**src/rtl/adc045_scan_ctrl.sv**
```systemverilog
// Multiplexed-ADC scan controller: on a sync edge, walks the enabled channels in
// ascending order, settles the analog mux, requests one conversion, and reports each result.
`timescale 1ns/1ps
module adc045_scan_ctrl #(
  parameter int N_CH        = 4,
  parameter int SETTLE_CYC  = 16,
  parameter int TIMEOUT_CYC = 4096
) (
  input  logic                    clk,
  input  logic                    rst_l,
  input  logic                    sync,
  input  logic [N_CH-1:0]         ch_mask,
  input  logic                    sample_valid,
  input  logic [23:0]             sample_data,
  output logic [$clog2(N_CH)-1:0] a_mux,
  output logic                    conv_start,
  output logic                    res_valid,
  output logic [$clog2(N_CH)-1:0] res_ch,
  output logic [23:0]             res_data,
  output logic                    frame_done,
  output logic                    busy,
  output logic                    err_timeout,
  output logic                    err_overrun
);

  localparam int CH_W  = $clog2(N_CH);
  localparam int PTR_W = CH_W + 1;
  localparam int SET_W = $clog2(SETTLE_CYC + 1);
  localparam int TMO_W = $clog2(TIMEOUT_CYC);

  typedef enum logic [2:0] {IDLE, SETTLE, START, WAIT, NEXT, DONE} state_e;

  state_e            state_q, state_d;
  logic [N_CH-1:0]   mask_q, mask_d;
  logic [PTR_W-1:0]  ptr_q, ptr_d;
  logic [CH_W-1:0]   mux_q, mux_d;
  logic [SET_W-1:0]  settle_q, settle_d;
  logic [TMO_W-1:0]  tmo_q, tmo_d;
  logic              res_valid_q, res_valid_d;
  logic [CH_W-1:0]   res_ch_q, res_ch_d;
  logic [23:0]       res_data_q, res_data_d;
  logic              err_tmo_q, err_tmo_d;
  logic              err_ovr_q;
  logic              sync_q, armed_q;
  logic              sync_edge;
  logic              hit;
  logic [CH_W-1:0]   hit_ch;

  // armed_q blocks the first cycle after reset, so a sync held high through
  // reset release is never mistaken for a rising edge.
  assign sync_edge = armed_q & sync & ~sync_q;

  // Lowest enabled channel at or above the search pointer.
  always_comb begin
    hit    = 1'b0;
    hit_ch = '0;
    for (int i = N_CH - 1; i >= 0; i--) begin
      if (mask_q[i] && (i >= int'(ptr_q))) begin
        hit    = 1'b1;
        hit_ch = CH_W'(i);
      end
    end
  end

  always_comb begin
    // NOTE: every variable gets a default before the case so no path leaves it unassigned (no latch).
    state_d     = state_q;
    mask_d      = mask_q;
    ptr_d       = ptr_q;
    mux_d       = mux_q;
    settle_d    = settle_q;
    tmo_d       = tmo_q;
    res_valid_d = 1'b0;
    res_ch_d    = res_ch_q;
    res_data_d  = res_data_q;
    err_tmo_d   = 1'b0;
    unique case (state_q)
      IDLE: begin
        if (sync_edge) begin
          mask_d  = ch_mask;
          ptr_d   = '0;
          state_d = NEXT;
        end
      end
      NEXT: begin
        if (hit) begin
          mux_d    = hit_ch;
          settle_d = '0;
          state_d  = SETTLE;
        end else begin
          state_d = DONE;
        end
      end
      SETTLE: begin
        // First SETTLE cycle is the mux switch itself; SETTLE_CYC stable cycles follow it.
        if (settle_q == SET_W'(SETTLE_CYC)) state_d = START;
        else                                settle_d = settle_q + SET_W'(1);
      end
      START: begin
        tmo_d   = '0;
        state_d = WAIT;
      end
      WAIT: begin
        if (sample_valid) begin
          res_valid_d = 1'b1;
          res_ch_d    = mux_q;
          res_data_d  = sample_data;
          ptr_d       = {1'b0, mux_q} + PTR_W'(1);
          state_d     = NEXT;
        end else if (tmo_q == TMO_W'(TIMEOUT_CYC - 1)) begin
          err_tmo_d = 1'b1;
          ptr_d     = {1'b0, mux_q} + PTR_W'(1);
          state_d   = NEXT;
        end else begin
          tmo_d = tmo_q + TMO_W'(1);
        end
      end
      DONE:    state_d = IDLE;
      default: state_d = IDLE;
    endcase
  end

  // NOTE: every register, including the result word, has an async reset so outputs are defined immediately.
  always_ff @(posedge clk or negedge rst_l) begin
    if (!rst_l) begin
      state_q     <= IDLE;
      mask_q      <= '0;
      ptr_q       <= '0;
      mux_q       <= '0;
      settle_q    <= '0;
      tmo_q       <= '0;
      res_valid_q <= 1'b0;
      res_ch_q    <= '0;
      res_data_q  <= '0;
      err_tmo_q   <= 1'b0;
      err_ovr_q   <= 1'b0;
      sync_q      <= 1'b0;
      armed_q     <= 1'b0;
    end else begin
      // NOTE: non-blocking assignments so every register samples pre-edge values.
      state_q     <= state_d;
      mask_q      <= mask_d;
      ptr_q       <= ptr_d;
      mux_q       <= mux_d;
      settle_q    <= settle_d;
      tmo_q       <= tmo_d;
      res_valid_q <= res_valid_d;
      res_ch_q    <= res_ch_d;
      res_data_q  <= res_data_d;
      err_tmo_q   <= err_tmo_d;
      err_ovr_q   <= sync_edge & (state_q != IDLE);
      sync_q      <= sync;
      armed_q     <= 1'b1;
    end
  end

  assign a_mux       = mux_q;
  assign conv_start  = (state_q == START);
  assign res_valid   = res_valid_q;
  assign res_ch      = res_ch_q;
  assign res_data    = res_data_q;
  assign frame_done  = (state_q == DONE);
  assign busy        = (state_q != IDLE);
  assign err_timeout = err_tmo_q;
  assign err_overrun = err_ovr_q;

endmodule

```
**config.mk**
```make
export PLATFORM = ihp-sg13g2
export DESIGN_NAME = adc045_scan_ctrl
export DESIGN_NICKNAME = d
export VERILOG_FILES = /design/src/rtl/adc045_scan_ctrl.sv
export SDC_FILE = /design/constraint.sdc
export NUM_CORES = 1
export LEC_CHECK = 0
export ABC_AREA = 1
export CAP_MARGIN = 20
export CORE_AREA = 18 18 113 116
export DETAILED_ROUTE_END_ITERATION = 7
export DIE_AREA = 0 0 131 134
export DONT_BUFFER_PORTS = 1
export PLACE_DENSITY = 0.75
export SKIP_CTS_REPAIR_TIMING = 1
export SLEW_MARGIN = 20
export SYNTH_ARGS = -nofsm -noshare
export SYNTH_HDL_FRONTEND = slang
export SYNTH_SLANG_ARGS = --single-unit
```
**constraint.sdc**
```tcl
create_clock -name clk -period 1.3 [get_ports clk]
set_input_delay 0.195 -clock clk [delete_from_list [all_inputs] [get_ports clk]]
set_output_delay 0.195 -clock clk [all_outputs]
set_load 0.005 [all_outputs]
```
**ihp-sg13g2_excerpts/config.mk**
```make
# Some lines of ihp-sg13g2/config.mk
# A value set with ?= is a default, which the design's own settings replace.
export DONT_USE_CELLS += \
sg13g2_lgcp_1 \
sg13g2_sighold \
sg13g2_slgcp_1 \
sg13g2_dfrbp_2
export IO_PLACER_V ?= Metal2
export IO_PLACER_H ?= Metal3
export CORE_MARGIN ?= 17.5
export PLACE_DENSITY ?= 0.65
export MIN_ROUTING_LAYER    ?= Metal2
export MAX_ROUTING_LAYER    ?= Metal5
```
**ihp-sg13g2_excerpts/tech.lef**
```lef
# Some lines of ihp-sg13g2/lef/sg13g2_tech.lef
LAYER Metal2
  TYPE ROUTING ;
  DIRECTION VERTICAL ;
  PITCH 0.48 ;
  WIDTH 0.20 ;
END Metal2
LAYER Metal3
  TYPE ROUTING ;
  DIRECTION HORIZONTAL ;
  PITCH 0.42 ;
  WIDTH 0.20 ;
END Metal3
LAYER Metal4
  TYPE ROUTING ;
  DIRECTION VERTICAL ;
  PITCH 0.48 ;
  WIDTH 0.20 ;
END Metal4
LAYER Metal5
  TYPE ROUTING ;
  DIRECTION HORIZONTAL ;
  PITCH 0.42 ;
  WIDTH 0.20 ;
END Metal5
# Some lines of ihp-sg13g2/lef/sg13g2_stdcell.lef
SITE CoreSite
  CLASS CORE ;
  SIZE 0.48 BY 3.78 ;
END CoreSite
```
**ihp-sg13g2_excerpts/setRC.tcl**
```tcl
# Some lines of ihp-sg13g2/setRC.tcl
# kohm/um and pF/um, for estimates until the routed wires are extracted.
set_layer_rc -layer Metal2 -resistance 2.53519E-03 -capacitance 1.69121E-04
set_layer_rc -layer Metal3 -resistance 1.54329E-03 -capacitance 1.82832E-04
set_layer_rc -layer Metal4 -resistance 6.31424E-04 -capacitance 1.66454E-04
set_layer_rc -layer Metal5 -resistance 6.84051E-04 -capacitance 8.57431E-05
set_wire_rc -signal -resistance 2.07259E-03 -capacitance 1.73072E-04
set_wire_rc -clock -resistance 2.48603E-03 -capacitance 1.44812E-04
```
**ihp-sg13g2_excerpts/cells.lib**
```liberty
/* Parts of the Liberty data used for synthesis and timing (excerpt, values as in the source). It
   holds, for a selection of cell families, the type with the most total area after synthesis (run
   1). Some cells of the worst setup path after synthesis (run 1) are included. Some of that path's
   arcs have their delay table, with only the index points near the path's slews and loads. Other
   cells, attributes and tables are omitted. */
/* ihp-sg13g2/lib/sg13g2_stdcell_typ_1p20V_25C.lib */
library (sg13g2_stdcell_typ_1p20V_25C) {
  delay_model : table_lookup;
  capacitive_load_unit (1,pf);
  leakage_power_unit : "1pW";
  time_unit : "1ns";
  voltage_unit : "1V";
  nom_temperature : 25;
  nom_voltage : 1.2;
  operating_conditions (sg13g2_stdcell_typ_1p20V_25C) {
    process : 1;
    temperature : 25;
    voltage : 1.2;
  }
  lu_table_template (TIMING_DELAY_7x7ds1) {
    variable_1 : input_net_transition;
    variable_2 : total_output_net_capacitance;
  }
  cell (sg13g2_a21oi_1) {
    area : 9.072;
    cell_leakage_power : 114.477;
    pin (Y) {
      direction : "output";
      function : "!((A1*A2)+B1)";
      max_capacitance : 0.3;
    }
    pin (A1) {
      direction : "input";
      capacitance : 0.00301392;
      rise_capacitance : 0.00298592;
      fall_capacitance : 0.00304192;
    }
    pin (A2) {
      direction : "input";
      capacitance : 0.00304949;
      rise_capacitance : 0.00309582;
      fall_capacitance : 0.00300316;
    }
    pin (B1) {
      direction : "input";
      capacitance : 0.00287829;
      rise_capacitance : 0.0029488;
      fall_capacitance : 0.00280779;
    }
  }
  cell (sg13g2_buf_4) {
    area : 14.5152;
    pin (X) {
      direction : "output";
      function : "A";
      max_capacitance : 1.2;
      timing () {
        related_pin : "A";
        timing_sense : positive_unate;
        timing_type : combinational;
        cell_fall (TIMING_DELAY_7x7ds1) {
          index_1 ("0.0186, 0.0966");
          index_2 ("0.001, 0.0936, 0.156");
          values ( \
            "0.0624446, 0.126646, 0.162059", \
            "0.0998451, 0.165055, 0.200625" \
          );
        }
      }
    }
    pin (A) {
      direction : "input";
      capacitance : 0.00370215;
      rise_capacitance : 0.0038592;
      fall_capacitance : 0.00354511;
    }
  }
  cell (sg13g2_dfrbpq_1) {
    area : 48.9888;
    cell_leakage_power : 510.516;
    pin (Q) {
      direction : "output";
      function : "IQ";
      max_capacitance : 0.3;
    }
    pin (CLK) {
      direction : "input";
      capacitance : 0.00276968;
      rise_capacitance : 0.00296935;
      fall_capacitance : 0.00253673;
    }
    pin (D) {
      direction : "input";
      capacitance : 0.00141962;
      rise_capacitance : 0.00140953;
      fall_capacitance : 0.00142972;
    }
    pin (RESET_B) {
      direction : "input";
      capacitance : 0.00508666;
      rise_capacitance : 0.00509659;
      fall_capacitance : 0.00507838;
    }
    ff (IQ,IQN) {
      clear : "RESET_B'";
      clocked_on : "CLK";
      next_state : "D";
    }
  }
  cell (sg13g2_mux2_1) {
    area : 18.144;
    cell_leakage_power : 246.339;
    pin (X) {
      direction : "output";
      function : "(!S*A0)+(S*A1)";
      max_capacitance : 0.3;
    }
    pin (A0) {
      direction : "input";
      capacitance : 0.00278055;
      rise_capacitance : 0.00282301;
      fall_capacitance : 0.00273808;
    }
    pin (A1) {
      direction : "input";
      capacitance : 0.00288461;
      rise_capacitance : 0.0029269;
      fall_capacitance : 0.00284232;
    }
    pin (S) {
      direction : "input";
      capacitance : 0.00505031;
      rise_capacitance : 0.00509659;
      fall_capacitance : 0.00500403;
    }
  }
  cell (sg13g2_nand2_1) {
    area : 7.2576;
    cell_leakage_power : 81.2456;
    pin (Y) {
      direction : "output";
      function : "!(A*B)";
      max_capacitance : 0.3;
    }
    pin (A) {
      direction : "input";
      capacitance : 0.00288593;
      rise_capacitance : 0.00292764;
      fall_capacitance : 0.00284422;
    }
    pin (B) {
      direction : "input";
      capacitance : 0.00297812;
      rise_capacitance : 0.00309603;
      fall_capacitance : 0.0028602;
    }
  }
  cell (sg13g2_nand2_2) {
    area : 10.8864;
    pin (Y) {
      direction : "output";
      function : "!(A*B)";
      max_capacitance : 0.6;
      timing () {
        related_pin : "A";
        timing_sense : negative_unate;
        timing_type : combinational;
        cell_rise (TIMING_DELAY_7x7ds1) {
          index_1 ("0.0966, 0.174");
          index_2 ("0.001, 0.0468");
          values ( \
            "0.0389719, 0.129352", \
            "0.0479238, 0.162963" \
          );
        }
      }
    }
    pin (A) {
      direction : "input";
      capacitance : 0.00559162;
      rise_capacitance : 0.00568422;
      fall_capacitance : 0.00549903;
    }
    pin (B) {
      direction : "input";
      capacitance : 0.00571313;
      rise_capacitance : 0.00595231;
      fall_capacitance : 0.00547395;
    }
  }
  cell (sg13g2_nor3_2) {
    area : 16.3296;
    pin (Y) {
      direction : "output";
      function : "!(A+B+C)";
      max_capacitance : 0.6;
      timing () {
        related_pin : "C";
        timing_sense : negative_unate;
        timing_type : combinational;
        cell_rise (TIMING_DELAY_7x7ds1) {
          index_1 ("0.0186, 0.0966, 0.174, 0.3294");
          index_2 ("0.001, 0.0468, 0.078");
          values ( \
            "0.0462979, 0.253526, 0.390759", \
            "0.0695274, 0.282839, 0.420789", \
            "0.0837911, 0.313448, 0.451341", \
            "0.103388, 0.372808, 0.514885" \
          );
        }
      }
    }
    pin (A) {
      direction : "input";
      capacitance : 0.00575969;
      rise_capacitance : 0.00569391;
      fall_capacitance : 0.00582547;
    }
    pin (B) {
      direction : "input";
      capacitance : 0.0057518;
      rise_capacitance : 0.00575015;
      fall_capacitance : 0.00575344;
    }
    pin (C) {
      direction : "input";
      capacitance : 0.00557185;
      rise_capacitance : 0.00574315;
      fall_capacitance : 0.00540054;
    }
  }
  cell (sg13g2_o21ai_1) {
    area : 9.072;
    pin (Y) {
      direction : "output";
      function : "!((A1+A2)*B1)";
      max_capacitance : 0.3;
      timing () {
        related_pin : "A2";
        timing_sense : negative_unate;
        timing_type : combinational;
        cell_rise (TIMING_DELAY_7x7ds1) {
          index_1 ("0.0186, 0.0966");
          index_2 ("0.001, 0.0234");
          values ( \
            "0.0584838, 0.216364", \
            "0.0878974, 0.251992" \
          );
        }
      }
    }
    pin (A1) {
      direction : "input";
      capacitance : 0.00337155;
      rise_capacitance : 0.00346418;
      fall_capacitance : 0.00327892;
    }
    pin (A2) {
      direction : "input";
      capacitance : 0.0033406;
      rise_capacitance : 0.00352754;
      fall_capacitance : 0.00315366;
    }
    pin (B1) {
      direction : "input";
      capacitance : 0.00320963;
      rise_capacitance : 0.00329962;
      fall_capacitance : 0.00311964;
    }
  }
}
```
* Yosys cells after proc, flatten, opt, wreduce, memory -nomap -nowiden
Index checks and enable logic that the tools add are counted.
** Storage, ports and cells
- Register bits :: 60
- Input port bits :: 32
- Output and inout port bits :: 34
- Word-level logic and storage cells :: 83
** Operators by class
- Add/subtract/negate cells :: 3
- $lt $le $gt $ge :: 4
- Eq/ne operators :: 14
- Muxes and demuxes :: 29
- Bitwise operators :: 4
- Reduce and logical (&&, ||, !) cells :: 16
** Operators with widths (count)
- $mux W12 :: 2
- $mux W3 :: 8
- $pmux W12 S2 :: 1
- $pmux W3 S5 :: 1
- $add A12 B1 Y12 const B :: 1
- $eq A12 B12 Y1 const B :: 1
- $ne A2 B2 Y1 const B :: 6
- $reduce_and A3 Y1 :: 4
- $mux W5 :: 2
- $pmux W5 S2 :: 1
- $mux W1 :: 9
- $mux W2 :: 4
- $eq A3 B2 Y1 const B :: 2
- $eq A3 B3 Y1 const B :: 2
- $ge A1 B3 Y1 const A :: 2
- $ge A2 B3 Y1 const A :: 2
- $pmux W3 S2 :: 1
- $reduce_and A2 Y1 :: 3
- $reduce_bool A2 Y1 :: 3
- $add A5 B1 Y5 const B :: 1
- $eq A5 B5 Y1 const B :: 1
- $logic_and A1 B1 Y1 :: 4
- $add A2 B1 Y3 const B :: 1
- $and A1 B1 Y1 :: 3
- 5 further kinds :: 5

* Logic depth before layout (Yosys ltp)
Gate-level depths: netlist (run 1).
- Word-level depth :: 8
- Gate-level depth with buffers :: 10
- Depth with buffers taken out :: 10

* Worst setup path before layout (run 1)
OpenSTA, ideal clock, no wires.
- Path type :: flip-flop to flip-flop
- From :: register tmo_q[0]
- To :: register tmo_q[2]
- Library setup time :: 0.127 ns
- Arrival time :: 1.243 ns
- Data required time :: 1.173 ns
- Slack :: -0.069 ns
- Stages on the path, launching flop included :: 10
- Buffers on the path :: 1
- Period minus slack after synthesis :: 1.369 ns
- Path through :: dfrbpq_1 -> nand2_2 -> nor3_2 -> nand4_1 -> nor3_2 -> nand4_1 -> nand2_2 -> nand2_2 -> buf_4 -> o21ai_1
** On the way
- Longest elaborated chain between the ends :: 4
- Elaborated cells on any way between the ends :: 7
- Those cells by class :: add/sub (1); eq/ne (2); mux (3); reduce/logical (1)
** RTL lines
- start: declaration :: line 38 : logic [TMO_W-1:0] tmo_q, tmo_d;
- start signal: assignment :: line 146 : tmo_q <= tmo_d;
- $add A12 B1 Y12 :: line 115 : tmo_d = tmo_q + TMO_W'(1);
- $mux W12 :: line 110 : end else if (tmo_q == TMO_W'(TIMEOUT_CYC - 1)) begin
- $mux W12 :: line 104 : if (sample_valid) begin
- $pmux W12 S2 :: line 77 : unique case (state_q)
Several ways; a longest one is shown, not always the timed one. The select of a mux whose other input is x is not followed.
A chain may end at the register's enable or synchronous reset.

* Worst setup path after layout (run 1)
- From :: register tmo_q[1]
- To :: register tmo_q[2]
Same word-level chain as after synthesis.

* Cells and area after synthesis (run 1), for the excerpt's cell types
** Instances and area
- dfrbpq_1 :: count 60, total area 2939.3 um^2
- mux2_1 :: count 27, total area 489.9 um^2
- nand2_1 :: count 37, total area 268.5 um^2
- a21oi_1 :: count 17, total area 154.2 um^2
- o21ai_1 :: count 9, total area 81.6 um^2
- nand2_2 :: count 3, total area 32.7 um^2
- nor3_2 :: count 2, total area 32.7 um^2
- buf_4 :: count 1, total area 14.5 um^2
- other types (15) :: count 97, total area 763.8 um^2
- total :: count 253, total area 4777.3 um^2

* Slew, load and delay along the worst setup path after synthesis (run 1)
OpenSTA, ideal clock, no wires.
** Start of the path
- Path type :: flip-flop to flip-flop
- Launch clock arrival :: 0.0000 ns
** Arc by arc
- dfrbpq_1 :: pins CLK->Q, edges rise->rise, input transition 0.0000 ns, load 0.0205 pF, arc delay 0.2041 ns, arrival at the output 0.2041 ns
- nand2_2 :: pins A->Y, edges rise->fall, input transition 0.0921 ns, load 0.0082 pF, arc delay 0.0664 ns, arrival at the output 0.2706 ns
- nor3_2 :: pins C->Y, edges fall->rise, input transition 0.0496 ns, load 0.0120 pF, arc delay 0.1058 ns, arrival at the output 0.3764 ns
- nand4_1 :: pins A->Y, edges rise->fall, input transition 0.1141 ns, load 0.0142 pF, arc delay 0.1991 ns, arrival at the output 0.5755 ns
- nor3_2 :: pins C->Y, edges fall->rise, input transition 0.1957 ns, load 0.0088 pF, arc delay 0.1263 ns, arrival at the output 0.7018 ns
- nand4_1 :: pins A->Y, edges rise->fall, input transition 0.1155 ns, load 0.0085 pF, arc delay 0.1517 ns, arrival at the output 0.8535 ns
- nand2_2 :: pins A->Y, edges fall->rise, input transition 0.1402 ns, load 0.0262 pF, arc delay 0.1014 ns, arrival at the output 0.9549 ns
- nand2_2 :: pins A->Y, edges rise->fall, input transition 0.0830 ns, load 0.0233 pF, arc delay 0.1024 ns, arrival at the output 1.0573 ns
- buf_4 :: pins A->X, edges fall->fall, input transition 0.0882 ns, load 0.0298 pF, arc delay 0.1160 ns, arrival at the output 1.1734 ns
- o21ai_1 :: pins A2->Y, edges fall->rise, input transition 0.0393 ns, load 0.0014 pF, arc delay 0.0692 ns, arrival at the output 1.2426 ns
** At the end point
- Arrival time :: 1.2426 ns
- Data required time :: 1.1731 ns
- Slack :: -0.0694 ns

==> summary.md, run 1 <==
| Metric | Value |
|---|---|
| # nets final | between 300 and 400 |
| Post-synthesis sequential area ratio | about 60% |
| Overflow after GRT | 0 |
| Combinational share of power | ~16% |
| Clock Power Share | around 25% |
| Placed instance count | 268 |
| Final min period | 1329 ps |
| 1st-pass router iterations | 4 |
| Initial antenna violation count | 0 |
| Required time worst endpoint | 1490 ps |
| Flop pwr share | around three fifths |
| Detailed Route Iter0 Violations | between 100 and 150 |
| Clock Pin Slew Worst Setup and Hold Paths | 30 ps |
| VDD IR max | roughly 7.3 mV |
| RSZ-0062 raised after global routing | true |
| Worst min path class | input pin to flop |
| Multiplexer share of the synthesized area | around a tenth |
| Synth top area cells | dfrbpq_1 62%, mux2_1 10%, nand2_1 5.6%, a21oi_1 3.2%, inv_1 3.2% |
| Headroom to the max-slew limit | a little over two thirds |
| Largest family of logic cells by synthesized area | simple AND/OR/NAND/NOR gates |
| H-tree levels | 4 |
| Psw | roughly 1400 uW |
| Switching share of power | between 20 and 25% |
| Vias in the first global route | ~1,900 |
| First-pass GRT wire length | around 12 mm |
| Netlist Area Pre-Place | approximately 4800 um^2 |
| P_leak | between 0.2 and 0.25 uW |
| Die W | between 100 and 150 um |
| XOR/XNOR Fraction of Synth Area | less than 1% |
| DR WL/cell | between 20 and 30 um |
| Area Growth Syn to Fin | 25.75% |
| Total number of vias | between 1,500 and 2,000 |
| Layout cell share with drive strength beyond 1 | a little under an eighth |
| Final WS setup | -29.08 ps |
| Fmax | 752.4 MHz |
| Finished Layout Cells | between 300 and 400 |
| Tot GR Track Use | ~6.3% |
| Max-fanout violation count | 4 |
| Tapcells | 0 |
| Count of cell types in the netlist | 23 |
| Worst Clk Skew | around 4.3 ps |
| Worst-margin pin slew | roughly 740 ps |
| Worst Setup End Kind | flop |
| Final setup fails | 10 |
| Design area | about 6000 um^2 |
| Pwr dens | approximately 1000 nW/um^2 |
| DR DRC count | 0 |
| Port Buf Inserts | 0 |
| Leading cell type in the layout, fill and taps excluded | dfrbpq_1 |
| Later-pin clock latency in the skew report | about 330 ps |
| Fin crit share | 102.2% |
| Core Region | about 8900 um^2 |
| Post-DP HPWL | between 5 and 6 mm |
| Final number of hold-violating endpoints | 0 |
| Startpoint Class | flop |
| Critical path arrival | 1520 ps |
| CTS tree | done |
| Core Rows | 25 |
| Vias per cell | 5.911 |
| Simple-Gate Fraction of Synth Area | between 10% and 20% |
| Die height | 134 um |
| Max-cap violations | 0 |
| Global placer's final weighted congestion | 0.5228 |
| Largest net degree at the start of global routing | 61 |
| Ant diodes | 0 |
| Max-slew violations | 0 |
| Top-Level Pins | 66 |
| DP Area | just under 5000 um^2 |
| YS warnings | 1 |
| Crit-path most repeated cell | nand2_2 |
| Full die area | about 18,000 um^2 |
| Most frequent cells in the layout | 56 x dfrbpq_1, 35 x nand2_1, 32 x inv_1, 32 x dlygate4sd3_1, 30 x buf_1 |
| Top cell type's share of synthesized area | roughly three fifths |
| CP max FO | 6 |
| Crit path largest cell delay | 200 ps |
| Avg Cell Area, Syn | about 19 um^2 |
| Pint | between 4000 and 5000 uW |
| Yosys reg bits | 60 |
| Yosys top cell by area | dfrbpq_1 |
| Clock sinks | 60 |
| Synth Net Count | approximately 290 |
| CTS buffer count | 17 |
| Root buf cell | buf_4 |
| Status | complete, but fails checks |
| Post-place setup slack | -40.01 ps |
| Failing checks | fanout limit, setup timing |
| Starting density of the core | between 50% and 60% |
| Syn Inst Count | between 200 and 300 |
| Worst setup path class | flop to flop |
| Post-route ant nets | 0 |
| Slowest library cell on the worst path | dfrbpq_2 |
| CTS Buffer Depth | 2 |
| Power, Total | between 6000 and 7000 uW |
| Crit-path cells | nand2_2 -> nor3_2 -> nand4_1 -> nor3_2 -> nand4_1 -> nand2_2 -> nand2_2 -> buf_2 -> o21ai_1 |
| Final WL | approximately 9 mm |
| Compound-Gate Fraction of Synth Area | slightly above 5% |
-- final cells by class --
cell class,instances,area (um^2)
Clock inverter,4,21.77
Multi-Input combinational cell,158,1649
Tie cell,1,7.258
Sequential cell,60,2947
Timing Repair Buffer,57,743.9
Inverter,30,166.9
Clock buffer,28,471.7
Fill cell,381,2928
-- Yosys cell counts --
master    instances
nor2_1           20
a22oi_1           1
xor2_1            2
and2_1            2
nand4_1           7
nand2b_1          3
nor2b_1           4
nor3_1           10
buf_1             3
dfrbpq_1         60
mux2_1           27
inv_2             2
inv_1            28
nand2_1          37
buf_4             1
tiehi             1
o21ai_1           9
nor3_2            2
nand3b_1          1
and3_1            1
nand2_2           3
nand3_1          12
a21oi_1          17
-- routing by layer --
layer	GRT usage [%]	vias to the layer above	routed length (um)
Metal4	0	0	82
Metal1	-	1048	-
Metal3	10.35	24	3821
Metal2	15.65	926	4993
Metal5	0	-	0
-- state kept, by name, summed over array words and instances (netlist names) --
register and cells:
a_mux 2, armed_q 1, err_overrun 1, err_timeout 1, mask_q 4, ptr_q 3
res_ch 2, res_data 24, res_valid 1, settle_q 5, state_q 3, sync_q 1
tmo_q 12
-- per-stage QoR --
stage,setup TNS (ps),hold slack (ps),utilization (%)
finish,-112.7,16.06,67.23
global route,-2042,10.63,67.23
CTS,-187.4,-111.2,60.47
detailed placement,-204.1,227.7,54.94
global placement,0,227.7,54.94
floorplan,-344.7,227.2,-
-- power groups by stage --
stage               Sequential (uW)  Combinational [uW]  Clock, uW
finish                         3700                1020       1580
global route                   3770                1140       1690
CTS                            3710                 891       1600
detailed placement             3740                 871          0
global placement               3720                 865          0
floorplan                      3640                 709          0
-- path summary, 6_finish.rpt --
| path | start | endpoint | slack, ps | cells after the start |
|---|---|---|---|---|
| setup / recovery | tmo_q[1]$_DFFE_PN0P_ | tmo_q[2]$_DFFE_PN0P_ | -30 | 9 |
| min in group asynchronous | rst_l | res_data[6]$_DFFE_PN0P_ | 800 | 1 |
| setup reg to reg | tmo_q[1]$_DFFE_PN0P_ | tmo_q[2]$_DFFE_PN0P_ | -30 | 9 |
| hold / removal | sync | err_overrun$_DFF_PN0_ | 20 | 2 |
| max in group asynchronous | rst_l | state_q[0]$_DFFE_PN0P_ | 260 | 1 |
| hold reg to reg | ptr_q[0]$_DFFE_PN0P_ | ptr_q[0]$_DFFE_PN0P_ | 300 | 2 |
-- worst max-delay path, delay by kind of cell, from the launching register on --
family | cells | cell delay, ps
AND/OR/NAND/NOR | 7 | 790
flip-flops | 1 | 200
buffers and inverters | 1 | 110
AO/OA/AOI/OAI | 1 | 90
-- logic make-up (layout without fill, tap and decap cells) --
family          count (synthesis)  after routing
simple gates                  102            102
flops                          60             60
buf+inv                        34            119
compound gates                 27             27
mux                            27             27
xor+xnor                        2              2
other cells                     1              1
Note: power is estimated with default switching activity, not from simulation.
==> run 2: changes to the inputs <==
--- a/config.mk
+++ b/config.mk
@@ -18,2 +18,3 @@
 export SYNTH_HDL_FRONTEND = slang
 export SYNTH_SLANG_ARGS = --single-unit
+export TNS_END_PERCENT = 1
==> constraint.sdc (replaced) <==
create_clock -name clk -period 1.3 [get_ports clk]
set_input_delay 0.195 -clock clk [delete_from_list [all_inputs] [get_ports clk]]
set_output_delay 0.195 -clock clk [all_outputs]
set_load 0.05 [all_outputs]
==> run 2 against run 1 <==
Against the previous run: the run still ends with fanout limit, setup timing unresolved; worst hold slack gained 30 ps; largest cell class unchanged; non-clock buffer count grew 10; sequential cell count did not move; power increased by 10%.
==> summary.md, run 2 (synthesized netlist as in run 1, its figures left out) <==
| Metric | Value |
|---|---|
| Post-route ant nets | 0 |
| CTS Buffer Depth | 2 |
| Number of stages on the worst setup path | 14 |
| Worst min path class | input pin to flop |
| Finished Layout Cells | 337 |
| Area of the multi-input gates | approximately 1600 um^2 |
| VDD IR max | roughly 8.7 mV |
| First-pass GRT wire length | between 10 and 15 mm |
| Worst-margin pin slew | 848.4 ps |
| Crit path largest cell delay | 190 ps |
| Pwr dens | between 1000 and 1500 nW/um^2 |
| Die W | around 130 um |
| Startpoint Class | flop |
| CP Buf/Inv Count | 10 |
| HP Start | sample_valid |
| Failing checks | fanout limit, setup timing |
| Placed instance count | 269 |
| Vias per cell | ~6.0 |
| CTS buffer count | 17 |
| # nets final | between 300 and 400 |
| Die height | about 130 um |
| Ant diodes | 0 |
| Overflow after GRT | 0 |
| Worst path top cell family by delay | buffers and inverters |
| Headroom to the max-slew limit | between 60 and 70% |
| Area Growth Syn to Fin | 25.48% |
| CP max FO | 3 |
| Tapcells | 0 |
| 1st-pass router iterations | 4 |
| Worst setup path class | flop to flop |
| Worst Setup End Kind | flop |
| Final min period | ~1400 ps |
| Max-cap violations | 0 |
| Post-DP HPWL | approximately 5.8 mm |
| CTS tree | done |
| Crit path launch | tmo_q[1]$_DFFE_PN0P_ |
| Tot GR Track Use | under 10% |
| Core Region | approximately 8900 um^2 |
| Final WL | 8.889 mm |
| Sequential Area | 2945 um^2 |
| Layout cell share with drive strength beyond 1 | between 10% and 20% |
| Max reg flops | 24 |
| Max-fanout violation count | 3 |
| Worst Hold Depth | 3 |
| Root buf cell | buf_4 |
| Top-Level Pins | 66 |
| Detailed Route Iter0 Violations | 182 |
| P_leak | roughly 0.23 uW |
| Reg2reg start | tmo_q[1]$_DFFE_PN0P_ |
| Later-pin clock latency in the skew report | around 330 ps |
| Slowest library cell on the worst path | dfrbpq_2 |
| Vias in the first global route | approximately 1,900 |
| Crit-path most repeated cell | buf_1 |
| Final number of hold-violating endpoints | 0 |
| Most frequent cells in the layout | 57 x dfrbpq_1, 37 x nand2_1, 32 x dlygate4sd3_1 |
| Core Rows | 25 |
| Leading cell type in the layout, fill and taps excluded | dfrbpq_1 |
| Required time worst endpoint | 1500 ps |
| Port Buf Inserts | 0 |
| Final setup fails | 16 |
| Worst Clk Skew | 7.673 ps |
| H-tree levels | 4 |
| Initial antenna violation count | 0 |
| Status | complete, but fails checks |
| Post-place setup slack | -30.55 ps |
| Final WS setup | -76.20 ps |
| Min Hold Slack | ~46 ps |
| Largest net degree at the start of global routing | roughly 60 |
| Worst R2R Path Depth | 14 |
| Fmax | between 700 and 800 MHz |
| Full die area | between 15,000 and 20,000 um^2 |
| Starting density of the core | approximately 53% |
| Clock sinks | 60 |
| DR WL/cell | ~26 um |
| Crit-path cells | buf_1 -> buf_1 -> buf_1 -> buf_1 -> buf_1 -> buf_1 -> buf_1 -> buf_1 -> buf_1 -> buf_1 -> a21oi_1 -> nor3_1 -> nand2_1 -> o21ai_1 |
| Total number of vias | 2,013 |
| Critical path arrival | approximately 1600 ps |
| Filler cells | roughly 390 |
| RSZ-0062 raised after global routing | true |
| Max-slew violations | 0 |
| Clock Pin Slew Worst Setup and Hold Paths | ~30 ps |
| Global placer's final weighted congestion | 0.5155 |
| Fin crit share | 105.9% |
| DR DRC count | 0 |
-- run 2: per-layer routing --
metal	GRT usage (%)	routed length (um)
Metal4	0	151
Metal2	16.75	4960
Metal3	9.950	3767
Metal5	0	10
-- run 2: path summary, 6_finish.rpt --
| path | end | slack, ps |
|---|---|---|
| setup / recovery | tmo_q[2]$_DFFE_PN0P_ | -80 |
| hold / removal | err_timeout$_DFF_PN0_ | 50 |
| setup reg to reg | tmo_q[2]$_DFFE_PN0P_ | -80 |
| hold reg to reg | ptr_q[1]$_DFFE_PN0P_ | 290 |
| max in group asynchronous | tmo_q[10]$_DFFE_PN0P_ | 160 |
| min in group asynchronous | res_ch[1]$_DFFE_PN0P_ | 1030 |
-- run 2: report_power, final --
part | switching (uW) | internal (uW) | total, uW
sequential | 994 | 3390 | 4390
clock | 514 | 934 | 1450
combinational | 572 | 525 | 1100
-- run 2: per-stage QoR --
stage          instance area [um^2]  utilization, %  TNS, ps  total power [uW]
2_1_floorplan                  4777               -   -666.9              5069
3_3_place_gp                   4915           55.01        0              5320
3_5_place_dp                   4915           55.01   -213.4              5357
4_1_cts                        5329           59.63   -433.5              6813
5_1_grt                        5995           67.09    -3255              7240
6_report                       5995           67.09   -690.1              6931
-- run 2: worst register-to-register path, stage by stage (launching register included) --
cell and delay (ps):
dfrbpq_2 190, buf_1 60, buf_1 60, buf_1 70
buf_1 70, buf_1 60, buf_1 60, buf_1 60
buf_1 60, buf_1 70, buf_1 110, a21oi_1 110
nor3_1 140, nand2_1 80, o21ai_1 40
-- run 2: layout make-up --
class / instances / share of cell area (%)
repair buffers: 67 / 13.71
clock buffers: 17 / 6.538
flip-flops and latches: 60 / 49.12
tie cells: 1 / 0.1211
multi-input cells: 158 / 27.33
inverters: 30 / 2.815
clock inverters: 4 / 0.3632
==> run 3: changes to the inputs <==
Settings changed: CORE_AREA 18 18 113 116 to 18 18 140 95, DIE_AREA 0 0 131 134 to 0 0 158 113, PLACE_DENSITY 0.75 to 0.76.
==> run 3 against run 2 <==
Against the previous run: the flow still finishes with violations (fanout limit, setup timing); largest cell class unchanged; count of clock-buffer cells in the layout is the same; maximum frequency is essentially flat; die area grew 1.7%; critical endpoint is now tmo_q[5]$_DFFE_PN0P_; critical path depth shrank 4; critical path type unchanged; highest routed layer is now Metal4; clock power is essentially flat; core utilization shrank 2.0 points; setup slack lost 1.3 ps; largest power group unchanged; final cell count shrank 2.7%; power shrank 0.85%.
==> summary.md, run 3 (synthesized netlist as in run 1, its figures left out) <==
| Metric | Value |
|---|---|
| Full die area | 17,850 um^2 |
| Vias per cell | approximately 5.8 |
| Crit-path most repeated cell | nand2_2 |
| Pwr dens | around 1100 nW/um^2 |
| Total number of vias | ~1,900 |
| Die height | between 100 and 150 um |
| Most frequent cells in the layout | 59 x dfrbpq_1, 37 x nand2_1, 31 x dlygate4sd3_1 |
| RR Endpoint | tmo_q[5]$_DFFE_PN0P_ |
| Worst setup path class | flop to flop |
| Worst Setup End Kind | flop |
| DP Area | around 4900 um^2 |
| Clock Pin Slew Worst Setup and Hold Paths | about 30 ps |
| RSZ-0062 raised after global routing | true |
| Max-fanout violation count | 3 |
| CTS tree | done |
| Final number of hold-violating endpoints | 0 |
| Worst Clk Skew | approximately 3.8 ps |
| DR DRC count | 0 |
| Starting density of the core | between 50 and 60% |
| Worst Hold End | err_timeout$_DFF_PN0_ |
| Fmax | between 700 and 800 MHz |
| P_leak | between 0.2 and 0.25 uW |
| Core Rows | 20 |
| Switching share of power | 29.58% |
| 1st-pass router iterations | 4 |
| CP max FO | 7 |
| Worst min path class | input pin to flop |
| Startpoint Class | flop |
| Later-pin clock latency in the skew report | roughly 320 ps |
| Ant diodes | 0 |
| Overflow after GRT | 0 |
| Worst-margin pin slew | about 380 ps |
| Headroom to the max-slew limit | between 80% and 90% |
| HP Start | sample_valid |
| CTS buffer count | 17 |
| Global placer's final weighted congestion | slightly above 0.5 |
| Max-slew violations | 0 |
| # nets final | between 300 and 400 |
| Flop pwr share | ~64% |
| Final WL | around 8.0 mm |
| Detailed Route Iter0 Violations | between 60 and 70 |
| Tapcells | 0 |
| Worst Hold Depth | 3 |
| Final setup fails | 14 |
| Critical path arrival | 1580 ps |
| Pint | about 4800 uW |
| CTS Buffer Depth | 2 |
| Reg2reg start | tmo_q[0]$_DFFE_PN0P_ |
| Area Growth Syn to Fin | 25.14% |
| Clock Power Share | about a fifth |
| First-pass GRT wire length | between 10 and 15 mm |
| DR WL/cell | ~24 um |
| Post-DP HPWL | 5.492 mm |
| Slowest library cell on the worst path | dfrbpq_2 |
| Post-route ant nets | 0 |
| Fin crit share | 106.0% |
| Port Buf Inserts | 0 |
| Initial antenna violation count | 0 |
| VDD IR max | approximately 16 mV |
| R2R Setup Slk | -80 ps |
| Clock sinks | 60 |
| Layout cell share with drive strength beyond 1 | 11.59% |
| Die W | 158 um |
| Final min period | between 1000 and 1500 ps |
| Largest net degree at the start of global routing | around 60 |
| Max-cap violations | 0 |
| Design area | 5978 um^2 |
| Post-place setup slack | -35.31 ps |
| Core Region | 9181 um^2 |
| Finished Layout Cells | 328 |
| Psw | 2033 uW |
| Placed instance count | between 200 and 300 |
| Max reg flops | 24 |
| Combinational share of power | 15.4% |
| Worst R2R Path Depth | 10 |
| Status | complete, but fails checks |
| Crit-path cells | nand2_2 -> nor3_2 -> nand4_1 -> nor3_2 -> nand4_1 -> nand2_2 -> nand2_2 -> buf_1 -> nor2_1 -> a21oi_1 |
| Crit path largest cell delay | ~190 ps |
| Required time worst endpoint | ~1500 ps |
| Vias in the first global route | approximately 1,900 |
| Root buf cell | buf_4 |
| H-tree levels | 4 |
| Top-Level Pins | 66 |
| Failing checks | fanout limit, setup timing |
| Tot GR Track Use | just over 6% |
| Final WS setup | -77.53 ps |
| Leading cell type in the layout, fill and taps excluded | dfrbpq_1 |
## run 3: worst max-delay path by stage
stage / startpoint / end / cells past startpoint
after floorplan: tmo_q[0]$_DFFE_PN0P_ / tmo_q[2]$_DFFE_PN0P_ / 9
after global placement: tmo_q[3]$_DFFE_PN0P_ / ptr_q[2]$_DFFE_PN0P_ / 10
after detailed placement: tmo_q[3]$_DFFE_PN0P_ / ptr_q[0]$_DFFE_PN0P_ / 10
after CTS: state_q[0]$_DFFE_PN0P_ / busy / 2
after global routing: tmo_q[0]$_DFFE_PN0P_ / tmo_q[7]$_DFFE_PN0P_ / 10
final: tmo_q[0]$_DFFE_PN0P_ / tmo_q[5]$_DFFE_PN0P_ / 10
## run 3: critical path, delay by kind of cell, from the launching register on
kind	cells	cell delay, ps
buffers and inverters	1	120
AND/OR/NAND/NOR	8	890
flip-flops	1	190
AO/OA/AOI/OAI	1	40
## run 3: metal layers
metal	track usage, %	routed length (um)
Metal5	0	0
Metal4	0	18
Metal3	11.11	3846
Metal2	13.24	4095
## run 3: through the flow
stage                     hold WS, ps  TNS (ps)  power [uW]  utilization [%]
after detailed placement        227.7    -132.4        5351            53.75
final                           43.36    -799.0        6871            65.12
after global placement          227.8         0        5326            53.75
after CTS                      -118.2    -334.9        6804            58.26
after global routing            30.25     -3240        7197            65.12
after floorplan                 227.2    -666.9        5069                -
## run 3: final cells by class
class                           instances  area (um^2)
Fill cell                             420         3202
Sequential cell                        60         2941
Multi-Input combinational cell        158         1644
Timing Repair Buffer                   58        800.2
Clock buffer                           17        391.9
Inverter                               30        172.4
Clock inverter                          4        21.77
Tie cell                                1        7.258
## run 3: power groups by stage
stage	sequential (uW)	clock [uW]	combinational, uW
2_1_floorplan	4320	0	748
3_3_place_gp	4410	0	917
3_5_place_dp	4410	0	943
4_1_cts	4390	1470	945
5_1_grt	4440	1550	1210
6_report	4370	1440	1060
